## config.mk

```make
export PLATFORM = asap7
export DESIGN_NAME = prm_edge_sweep_gen_flat
export DESIGN_NICKNAME = d
export VERILOG_FILES = /design/src/rtl/prm_pkg.sv /design/src/rtl/prm_edge_sweep_gen_if.sv /design/src/rtl/prm_lerp_joint.sv /design/src/rtl/prm_edge_sweep_gen.sv /design/src/flat_wrapper.sv
export SDC_FILE = /design/constraint.sdc
export NUM_CORES = 1
export LEC_CHECK = 0
export BUFFER_PORTS_ARGS = -buffer_cell BUFx2_ASAP7_75t_R
export CAP_MARGIN = 40
export CORE_MARGIN = 1.5
export CORE_UTILIZATION = 40
export CORNER = TC
export CTS_BUF_LIST = BUFx4_ASAP7_75t_R BUFx8_ASAP7_75t_R
export DETAILED_ROUTE_END_ITERATION = 6
export PLACE_DENSITY = 0.65
export SYNTH_ARGS = -nofsm -noshare
export SYNTH_HDL_FRONTEND = slang
export SYNTH_SLANG_ARGS = --single-unit
```

## constraint.sdc

```tcl
# times in ps, capacitances in fF
create_clock -name clk -period 975 [get_ports clk]
set_input_delay 146.25 -clock clk [delete_from_list [all_inputs] [get_ports clk]]
set_output_delay 146.25 -clock clk [all_outputs]
set_load 2 [all_outputs]
```

## src/rtl/prm_pkg.sv

```systemverilog
// Shared constants, types and helpers for the PRM edge sweep generator.
package prm_pkg;

    localparam int NJ      = 5;
    localparam int JW      = 3;
    localparam int CODE_W  = NJ * JW;
    localparam int NSTEP   = 8;
    localparam int STEP_W  = $clog2(NSTEP + 1);
    localparam int SHIFT_W = $clog2(NSTEP);
    localparam int PROD_W  = JW + 1 + SHIFT_W + 1;

    typedef logic [CODE_W-1:0] code_t;
    typedef logic signed [JW:0] delta_t;
    typedef logic [STEP_W-1:0] step_t;

    typedef enum logic [1:0] {
        IDLE,
        SWEEP,
        DONE
    } sweep_state_t;

    function automatic delta_t joint_delta(input logic [JW-1:0] s, input logic [JW-1:0] e);
        return $signed({1'b0, e}) - $signed({1'b0, s});
    endfunction

endpackage

```

## src/rtl/prm_edge_sweep_gen_if.sv

```systemverilog
// Request, checker and response signals of the edge sweep generator.
interface prm_edge_sweep_gen_if;
    import prm_pkg::*;

    logic  req_valid;
    logic  req_ready;
    code_t req_start;
    code_t req_end;
    code_t chk_code;
    logic  chk_valid;
    logic  chk_mask;
    logic  rsp_valid;
    logic  rsp_ready;
    logic  rsp_blocked;
    step_t rsp_hit_step;

    modport slave (
        input  req_valid, req_start, req_end, chk_mask, rsp_ready,
        output req_ready, chk_code, chk_valid, rsp_valid, rsp_blocked, rsp_hit_step
    );

    modport master (
        output req_valid, req_start, req_end, chk_mask, rsp_ready,
        input  req_ready, chk_code, chk_valid, rsp_valid, rsp_blocked, rsp_hit_step
    );

endinterface

```

## src/rtl/prm_lerp_joint.sv

```systemverilog
// One joint of the segment walk: p = start + floor(delta * k / NSTEP).
module prm_lerp_joint
    import prm_pkg::*;
(
    input  logic [JW-1:0] i_start,
    input  delta_t        i_delta,
    input  step_t         i_k,
    output logic [JW-1:0] o_p
);

    logic signed [PROD_W-1:0] w_delta_ext;
    logic signed [PROD_W-1:0] w_k_ext;
    logic signed [PROD_W-1:0] w_start_ext;
    logic signed [PROD_W-1:0] w_prod;

    assign w_delta_ext = {{(PROD_W-JW-1){i_delta[JW]}}, i_delta};
    assign w_k_ext     = {{(PROD_W-STEP_W){1'b0}}, i_k};
    assign w_start_ext = {{(PROD_W-JW){1'b0}}, i_start};
    assign w_prod      = w_delta_ext * w_k_ext;

    // Arithmetic shift floors negative products; the sum always lands back in joint range.
    assign o_p = JW'(w_start_ext + (w_prod >>> SHIFT_W));

endmodule

```

## src/rtl/prm_edge_sweep_gen.sv

```systemverilog
// PRM edge sweep driver: walks start->end in NSTEP+1 points and ORs checker replies.
// Optional macro PRM_SWEEP_EARLY_EXIT_EN ends the sweep at the first blocked point.
module prm_edge_sweep_gen
    import prm_pkg::*;
(
    input  logic                clk,
    input  logic                rst_n,
    prm_edge_sweep_gen_if.slave bus
);

    sweep_state_t r_state;
    sweep_state_t w_next_state;
    code_t        r_start;
    code_t        r_code;
    code_t        w_point;
    delta_t       r_delta [NJ];
    step_t        r_k;
    logic         r_blocked;
    step_t        r_hit_step;
    logic         w_accept;
    logic         w_first_hit;
    logic         w_last;

    assign w_accept    = (r_state == IDLE) && bus.req_valid;
    assign w_first_hit = (r_state == SWEEP) && bus.chk_mask && !r_blocked;
    assign w_last      = (r_k == step_t'(NSTEP));

    for (genvar j = 0; j < NJ; j++) begin : g_joint
        prm_lerp_joint u_lerp (
            .i_start (r_start[JW*j +: JW]),
            .i_delta (r_delta[j]),
            .i_k     (r_k),
            .o_p     (w_point[JW*j +: JW])
        );
    end

    always_ff @(posedge clk or negedge rst_n) begin
        if (!rst_n) begin
            r_state <= IDLE;
        end else begin
            r_state <= w_next_state;
        end
    end

    always_comb begin
        w_next_state     = r_state;
        bus.req_ready    = 1'b0;
        bus.chk_valid    = 1'b0;
        bus.chk_code     = r_code;
        bus.rsp_valid    = 1'b0;
        bus.rsp_blocked  = r_blocked;
        bus.rsp_hit_step = r_hit_step;
        case (r_state)
            IDLE: begin
                bus.req_ready = 1'b1;
                if (w_accept) begin
                    w_next_state = SWEEP;
                end
            end
            SWEEP: begin
                bus.chk_valid = 1'b1;
                bus.chk_code  = w_point;
`ifdef PRM_SWEEP_EARLY_EXIT_EN
                if (w_last || w_first_hit) begin
                    w_next_state = DONE;
                end
`else
                if (w_last) begin
                    w_next_state = DONE;
                end
`endif
            end
            DONE: begin
                bus.rsp_valid = 1'b1;
                if (bus.rsp_ready) begin
                    w_next_state = IDLE;
                end
            end
            default: begin
                w_next_state = IDLE;
            end
        endcase
    end

    // r_code remembers the last issued point so chk_code is steady outside the sweep.
    always_ff @(posedge clk or negedge rst_n) begin
        if (!rst_n) begin
            r_start    <= '0;
            r_code     <= '0;
            r_k        <= '0;
            r_blocked  <= 1'b0;
            r_hit_step <= '0;
            for (int j = 0; j < NJ; j++) begin
                r_delta[j] <= '0;
            end
        end else begin
            if (w_accept) begin
                r_start    <= bus.req_start;
                r_k        <= '0;
                r_blocked  <= 1'b0;
                r_hit_step <= '0;
                for (int j = 0; j < NJ; j++) begin
                    r_delta[j] <= joint_delta(bus.req_start[JW*j +: JW], bus.req_end[JW*j +: JW]);
                end
            end
            if (r_state == SWEEP) begin
                r_code <= w_point;
                r_k    <= step_t'(r_k + 1'b1);
                if (w_first_hit) begin
                    r_blocked  <= 1'b1;
                    r_hit_step <= r_k;
                end
            end
        end
    end

endmodule

```

## src/flat_wrapper.sv

```systemverilog
// flat-port wrapper written by rule: the top's interface ports become plain ports
module prm_edge_sweep_gen_flat import prm_pkg::*;
  (clk, rst_n, bus_req_valid, bus_req_start, bus_req_end, bus_chk_mask, bus_rsp_ready, bus_req_ready, bus_chk_code, bus_chk_valid, bus_rsp_valid, bus_rsp_blocked, bus_rsp_hit_step);
  prm_edge_sweep_gen_if bus_i ();
  input  logic clk;
  input  logic rst_n;
  input wire logic [$bits(bus_i.req_valid)-1:0] bus_req_valid;
  input wire logic [$bits(bus_i.req_start)-1:0] bus_req_start;
  input wire logic [$bits(bus_i.req_end)-1:0] bus_req_end;
  input wire logic [$bits(bus_i.chk_mask)-1:0] bus_chk_mask;
  input wire logic [$bits(bus_i.rsp_ready)-1:0] bus_rsp_ready;
  output wire logic [$bits(bus_i.req_ready)-1:0] bus_req_ready;
  output wire logic [$bits(bus_i.chk_code)-1:0] bus_chk_code;
  output wire logic [$bits(bus_i.chk_valid)-1:0] bus_chk_valid;
  output wire logic [$bits(bus_i.rsp_valid)-1:0] bus_rsp_valid;
  output wire logic [$bits(bus_i.rsp_blocked)-1:0] bus_rsp_blocked;
  output wire logic [$bits(bus_i.rsp_hit_step)-1:0] bus_rsp_hit_step;
  assign bus_i.req_valid = bus_req_valid;
  assign bus_i.req_start = bus_req_start;
  assign bus_i.req_end = bus_req_end;
  assign bus_i.chk_mask = bus_chk_mask;
  assign bus_i.rsp_ready = bus_rsp_ready;
  assign bus_req_ready = bus_i.req_ready;
  assign bus_chk_code = bus_i.chk_code;
  assign bus_chk_valid = bus_i.chk_valid;
  assign bus_rsp_valid = bus_i.rsp_valid;
  assign bus_rsp_blocked = bus_i.rsp_blocked;
  assign bus_rsp_hit_step = bus_i.rsp_hit_step;
  prm_edge_sweep_gen u_core (.clk(clk), .rst_n(rst_n), .bus(bus_i));
endmodule
```

==> Word-level counts from Yosys, hierarchy flattened <==
Index checks and enable logic that the tools add are counted.
{ "totals": {"word_cells": 56, "output_inout_bits": 23, "in_bits": 35, "reg_bits": 61} }
{ "op_classes": {"n_reduce_logical": 7, "mul": 5, "add_sub_neg": 11, "n_eq_ne": 6, "muxes": 16} }
{ "ops": {"columns": ["operator", "count"], "rows": [
  ["4-bit by 5-bit multiplier with 6-bit output", 5],
  ["4-bit two-way mux", 5],
  ["3-bit by 3-bit subtractor with 4-bit output", 5],
  ["3-bit adder", 5],
  ["15-bit two-way mux", 1],
  ["1-bit two-way mux", 6],
  ["2-bit two-way mux", 3],
  ["2-bit case mux with 3 select lines", 1],
  ["4-bit by 1-bit adder with 4-bit output, second input constant", 1],
  ["4-bit equality test, second input constant", 1],
  ["2-bit by 1-bit inequality test with 1-bit output, second input constant", 2],
  ["1-bit logical AND", 3],
  ["3-bit AND reduction", 1],
  ["2-bit by 1-bit equality test with 1-bit output, second input constant", 1],
  ["2-bit equality test, second input constant", 1],
  ["2-bit logical NOT", 1],
  ["2-bit inequality test, second input constant", 1],
  ["2-bit nonzero test", 1],
  ["1-bit logical NOT", 1]
]} }

==> Logic depth before layout (Yosys ltp) <==
Gate-level depths: netlist of run 1.
{ "depth": {"depth_word": 5, "depth_mapped": 17, "ltp_nobuf": 15} }

==> Modules after synthesis <==
From an unflattened synthesis of run 1, not the netlist that was laid out.
{ "unflattened": {"hier_cells": 511, "area_unflattened_um2": 71.879} }
{ "modules_own_cells": {"columns": ["mod", "seq_area_each_um2", "area_each_um2", "cells_each", "instances"], "rows": [
  ["prm_edge_sweep_gen", 23.124, 45.956, 306, 1],
  ["prm_lerp_joint at u_core.g_joint[0].u_lerp ...", 0.000, 5.220, 41, 4],
  ["prm_lerp_joint at u_core.g_joint[1].u_lerp", 0.000, 5.045, 41, 1]
]} }

==> Worst setup path after synthesis of run 1 <==
OpenSTA, ideal clock, no wires.
{ "synth_path": {"path_type": "register to output", "start": "register u_core.r_k[1]", "end": "output bus_chk_code[11]", "n_path_buf": 3, "t_arrival_ps": 660.8, "required_time_ps": 828.8, "stages_incl_launch_ff": 17, "setup_slack_ps": 167.9, "path_cell_list": "DFFASRHQNx1 > BUFx2 > BUFx2 > BUFx2 > NOR2x1 > FAx1 > INVx1 > FAx1 > FAx1 > INVx1 > NOR2x1 > FAx1 > FAx1 > XNOR2x2 > XNOR2x2 > AND3x1 > OA31x2"} }
{ "synth_between": {"elab_chain_len": 3} }
{ "synth_lines": {"columns": ["element", "line", "text"], "rows": [
  ["start, declared", "prm_edge_sweep_gen.sv:17", "step_t r_k;"],
  ["start signal, assigned", "prm_edge_sweep_gen.sv:108", "r_k <= step_t'(r_k + 1'b1);"],
  ["4-bit by 5-bit multiplier with 6-bit output", "prm_lerp_joint.sv:19", "assign w_prod = w_delta_ext * w_k_ext;"],
  ["3-bit adder", "prm_lerp_joint.sv:22", "assign o_p = JW'(w_start_ext + (w_prod >>> SHIFT_W));"],
  ["15-bit two-way mux", "prm_edge_sweep_gen.sv:53", "case (r_state)"],
  ["end, declared", "flat_wrapper.sv:13", "output wire logic [$bits(bus_i.chk_code)-1:0] bus_chk_code;"]
]} }
No other way between the ends.

==> Worst setup path after layout of run 1 <==
{ "layout_path": {"start": "register u_core.r_k[0]", "end": "output bus_chk_code[8]"} }
Same word-level chain as after synthesis.

==> run metrics, run 1 <==
Max-slew headroom between 30% and 40%; Hold Startpoint u_core.r_code[7]$_DFF_PN0_; hold crit path type reg2reg; layer with the highest usage M2; Reg clk slew, reported paths between 20 and 25 ps; fin crit period just under 900 ps; Worst R2R Start u_core.r_k[0]$_DFFE_PN0P_; MaxCap Viol Count 0; Setup Skew just under 4 ps; Crit Path Category reg2out; Detail Route Antenna Nets 0; commonest cells after routing, fill and taps aside INVx1, DFFASRHQNx1, TIEHIx1; Yosys reg bits 61; Synth Instances a little under 500; status completed; setup TNS 0 ps; Vias/cell between 6 and 7; H-Tree Depth 3; fin crit share approximately nine tenths; I/O Buffers 57; GRT Util Overall 5.95%; starting density of the core about two fifths; die area roughly 260 um^2; mapped cell area 68.0 um^2; Root Driver BUFx4; share of cells above drive strength 1 33.4%; CP Launch Point u_core.r_k[0]$_DFFE_PN0P_; vias in the first global route 4198; count of unique library cells instantiated by Yosys 30; NumNets Final roughly 670; M2 usage 13.5%; global-route wire length before repair 2.02 mm; Gates resized, CTS repair 0; via count between 4k and 5k; height of the die ~16 um; final hold violation count 0; share of Yosys cell area claimed by the top area cell type about a third; fraction of synthesized cell area in xor and xnor cells 11.9%; mean area per synthesized cell around 0.14 um^2; Max Buffers Root-to-Sink 2; Reg2Reg Setup Slack a little over 300 ps; post-synthesis simple-gate area fraction a little over 20%; Yosys warnings 1; Worst Setup End Kind output port; Compound-Gate Fraction of Synth Area 13.3%; Iter 0 DRT Violations 68; largest net degree at the start of global routing 39; n_diodes 0; Max Slew Vio Count 0; Setup crit end bus_chk_code[8]; clock buffer count from CTS 9; Syn-to-layout area delta 13.8%; Worst setup SP type flip-flop; Placeable Area 165 um^2; Worst Reg-to-Reg Cells 14; Adder-Cell Fraction of Synth Area between 10% and 20%; worst path required time between 800 and 900 ps; global-route M4 utilization approximately 1.8%; number of I/O pins just under 60; Setup-failing EPs final 0; Rows 47; GP Congestion around 0.55; FF-to-FF End u_core.r_code[8]$_DFF_PN0_; slew of the pin with the lowest slew margin roughly 210 ps; Synth area leaders DFFASRHQNx1, FAx1, NOR2x1; Residual DRC 0; Sink Count 61; hold-fix buffer count after cts 0; M3 Use GR 11.7%; post-CTS setup buffers 0; unrepaired setup endpoints after global routing false; clock tree from TritonCTS done; GR Overflow Total 0; HPWL after DPL ~930 um; die width ~16 um; commonest non-fill, non-tap cell in the layout INVx1; Worst-Skew Late Latency between 60 and 70 ps; max frequency around 1100 MHz; Synth area leader DFFASRHQNx1; drt pass-1 iters 4; sequential share of the synthesized area 34.0%; largest family of logic cells by synthesized area simple AND/OR/NAND/NOR gates; Avg WL per Cell around 1.7 um; peak fanout along the critical path 16; Crit path arrival time between 700 and 800 ps; DRT Wirelength roughly 1.2 mm
worst min-delay path by stage:
stage          cells after the start  slack, ps                          endpoint
6_report                           1         56        u_core.r_code[7]$_DFF_PN0_
5_1_grt                            1         58        u_core.r_code[7]$_DFF_PN0_
4_1_cts                            1         56        u_core.r_code[7]$_DFF_PN0_
3_5_place_dp                       1         56        u_core.r_code[7]$_DFF_PN0_
3_3_place_gp                       1         56        u_core.r_code[7]$_DFF_PN0_
2_1_floorplan                      1         55  u_core.bus.rsp_blocked$_DFF_PN0_
area by class of cell:
cell class / instances / area (um^2)
fillers: 866 / 87.8
tie cells: 61 / 2.67
well taps: 94 / 2.74
clock buffers: 10 / 1.02
multi-input cells: 327 / 39.6
repair buffers: 64 / 5.06
flip-flops and latches: 61 / 23.1
inverters: 67 / 2.93
clock inverters: 3 / 0.190
layer usage:
layer / routed length (um) / part of all wire, %
M7: 0 / 0
M6: 0 / 0
M5: 38 / 3.2
M4: 91 / 7.7
M3: 592 / 50
M2: 466 / 39
logic make-up after synthesis:
logic type | after synthesis
XOR/XNOR | 50
flip-flops | 61
AO/OA/AOI/OAI | 82
other | 1
AND/OR/NAND/NOR | 151
adder cells (fa/ha/maj) | 44
buffers and inverters | 96
Yosys cell counts:
cell type,number
BUFx6f,1
FAx1,40
NOR2x1,50
OAI21x1,6
BUFx3,5
AOI211x1,2
OR2x2,16
OR3x1,10
AND3x1,8
DFFASRHQNx1,61
INVx1,67
TIEHIx1,1
AND4x1,2
XNOR2x2,25
OR4x1,6
MAJx2,4
AND2x2,21
AO22x1,1
OA31x2,4
XNOR2x1,5
BUFx2,23
NOR3x1,4
OAI22x1,4
AOI21x1,5
XOR2x2,20
OA21x2,21
AO21x1,29
OR5x1,5
NAND2x1,29
OA211x2,10
stage by stage:
| stage | std cells | cell area (um^2) | hold WS [ps] | setup WS, ps | util [%] |
|---|---|---|---|---|---|
| after floorplan | 545 | 70.6 | 55.2 | 168 | - |
| after global placement | 673 | 75.8 | 56.1 | 174 | 45.9 |
| after detailed placement | 674 | 76.1 | 56.4 | 158 | 46.1 |
| after CTS | 687 | 77.3 | 55.9 | 87.1 | 46.8 |
| after global routing | 687 | 77.3 | 58.2 | 48.8 | 46.8 |
| final | 687 | 77.3 | 55.5 | 91.5 | 46.8 |
critical path, cell delays in order, from the launching register on:
cell and delay, ps:
DFFASRHQNx1 111, BUFx3 52, AND2x2 29, FAx1 51, INVx1 18, FAx1 61, FAx1 56, INVx1 25
OR2x2 28, FAx1 65, FAx1 40, XOR2x2 33, XNOR2x2 32, OA21x2 23, OA31x2 27, BUFx2 23
flip-flops by register name, summed over array words and instances, names as in the netlist:
register                 flops
u_core.r_delta              20
u_core.bus.rsp_blocked       1
u_core.r_start              15
u_core.bus.rsp_hit_step      4
u_core.r_state               2
u_core.r_code               15
u_core.r_k                   4
Power of run 1 is not shown: default switching activity piles up to over one toggle a cycle in this logic, so the estimate is an artifact.
==> run 2: changes to the inputs <==
--- a/config.mk
+++ b/config.mk
@@ -8,11 +8,11 @@
 export BUFFER_PORTS_ARGS = -buffer_cell BUFx2_ASAP7_75t_R
 export CAP_MARGIN = 40
 export CORE_MARGIN = 1.5
-export CORE_UTILIZATION = 40
+export CORE_UTILIZATION = 60
 export CORNER = TC
 export CTS_BUF_LIST = BUFx4_ASAP7_75t_R BUFx8_ASAP7_75t_R
 export DETAILED_ROUTE_END_ITERATION = 6
-export PLACE_DENSITY = 0.65
+export PLACE_DENSITY = 0.88
 export SYNTH_ARGS = -nofsm -noshare
 export SYNTH_HDL_FRONTEND = slang
 export SYNTH_SLANG_ARGS = --single-unit
==> constraint.sdc (replaced) <==
# times in ps, capacitances in fF
create_clock -name clk -period 975 [get_ports clk]
set_input_delay 97.5 -clock clk [delete_from_list [all_inputs] [get_ports clk]]
set_output_delay 97.5 -clock clk [all_outputs]
set_load 2 [all_outputs]
==> run metrics, run 2 (synthesis results as in run 1) <==
status completed; number of I/O pins 58; via count about 4.3k; worst path required time a little under 900 ps; Largest register FFs 20; MaxCap Viol Count 0; Max-slew headroom 35.7%; Rows 38; HPWL after DPL 882 um; Iter 0 DRT Violations roughly 120; DRT Wirelength 1.15 mm; max frequency 1140 MHz; clock tree from TritonCTS done; max incr delay on CP between 100 and 150 ps; Max Buffers Root-to-Sink 2; H-Tree Depth 3; post-CTS setup buffers 0; biggest regs u_core.r_delta: 20 flops, u_core.r_code: 15 flops, u_core.r_start: 15 flops; NumNets Final approximately 670; Gates resized, CTS repair 0; vias in the first global route 4253; Setup-failing EPs final 0; Worst Setup End Kind output port; Worst Reg-to-Reg Cells 15; Worst-Skew Late Latency just over 60 ps; Residual DRC 0; clock buffer count from CTS 9; Crit Path Category reg2out; Placeable Area approximately 110 um^2; FF-to-FF End u_core.r_code[2]$_DFF_PN0_; Crit path arrival time ~780 ps; CP bufs+invs 5; height of the die ~14 um; commonest non-fill, non-tap cell in the layout INVx1; CP Depth 16; I/O Buffers 57; Sink Count roughly 60; unrepaired setup endpoints after global routing false; GR Overflow Total 0; slew of the pin with the lowest slew margin between 200 and 250 ps; drt pass-1 iters 4; global-route wire length before repair 1.95 mm; fill cell count 536; Detail Route Antenna Nets 0; setup TNS 0 ps; slowest CP cell DFFASRHQNx1; critical-path cell list BUFx3 -> NOR2x1 -> FAx1 -> INVx1 -> FAx1 -> FAx1 -> INVx1 -> OR2x2 -> FAx1 -> INVx1 -> FAx1 -> XNOR2x2 -> OR3x1 -> AOI211x1 -> AOI211x1 -> BUFx2; Avg WL per Cell 1.71 um; fin crit share roughly nine tenths; peak fanout along the critical path 22; Reg clk slew, reported paths 22 ps; cell family with most CP delay adder cells; n_diodes 0; share of cells above drive strength 1 between 30% and 40%; Syn-to-layout area delta 13.8%; hold-fix buffer count after cts 0; Vias/cell around 6.4; final hold violation count 0; Worst R2R Start u_core.r_k[1]$_DFFE_PN0P_; die area between 150 and 200 um^2; GRT Util Overall approximately 8%; die width roughly 14 um; GP Congestion ~0.53; commonest cells after routing, fill and taps aside INVx1, DFFASRHQNx1, TIEHIx1; Reg2Reg Setup Slack 268 ps; fin crit period ~900 ps; Root Driver BUFx4; cell mode on critical path FAx1; Setup Skew 4.57 ps; starting density of the core between 60% and 70%; Max Slew Vio Count 0; Top reg by flops u_core.r_delta; largest net degree at the start of global routing between 60 and 70; hold crit path type in2async; Worst setup SP type flip-flop
run 2: cell types whose count changed in the layout (fill, tap and decap cells not counted):
cell | before | now
BUFx12f | 0 | 1
BUFx6f | 1 | 0
BUFx8 | 0 | 2
INVx3 | 1 | 2
run 2: layout make-up:
| cell class | count | area, um^2 | share of cell area, % |
|---|---|---|---|
| flip-flops and latches | 61 | 23.1 | 29.9 |
| repair buffers | 64 | 5.18 | 6.69 |
| clock buffers | 12 | 1.37 | 1.77 |
| well taps | 76 | 2.22 | 2.86 |
| multi-input cells | 327 | 39.6 | 51.2 |
| clock inverters | 4 | 0.262 | 0.339 |
| tie cells | 61 | 2.67 | 3.45 |
| inverters | 67 | 2.93 | 3.79 |
run 2: worst max-delay path by stage:
stage	start	end	slack, ps
after global routing	u_core.r_k[1]$_DFFE_PN0P_	bus_chk_code[2]	62
final	u_core.r_k[1]$_DFFE_PN0P_	bus_chk_code[2]	98
after detailed placement	u_core.r_k[1]$_DFFE_PN0P_	bus_chk_code[2]	174
after global placement	u_core.r_k[1]$_DFFE_PN0P_	bus_chk_code[11]	200
after floorplan	u_core.r_k[1]$_DFFE_PN0P_	bus_chk_code[11]	217
after CTS	u_core.r_k[1]$_DFFE_PN0P_	bus_chk_code[2]	104
run 2: metal layers:
layer	vias up	wire (um)	global-route usage, %
M1	1583	-	-
M4	42	122	2.71
M5	0	34	2.38
M3	257	600	16.9
M7	-	0	0
M2	2410	392	17.3
M6	0	0	0
run 2: stage by stage:
step	hold slack, ps	instance area (um^2)	setup slack [ps]	utilization (%)	cells
finish	44.7	77.4	98.1	71.2	672
global route	40.8	77.4	61.7	71.2	672
CTS	53.6	76.8	104	70.7	670
detailed placement	56.4	75.1	174	69.2	654
global placement	55.5	75.1	200	69.2	654
floorplan	55.2	70.6	217	-	545
Power of run 2 is left out for the same reason.
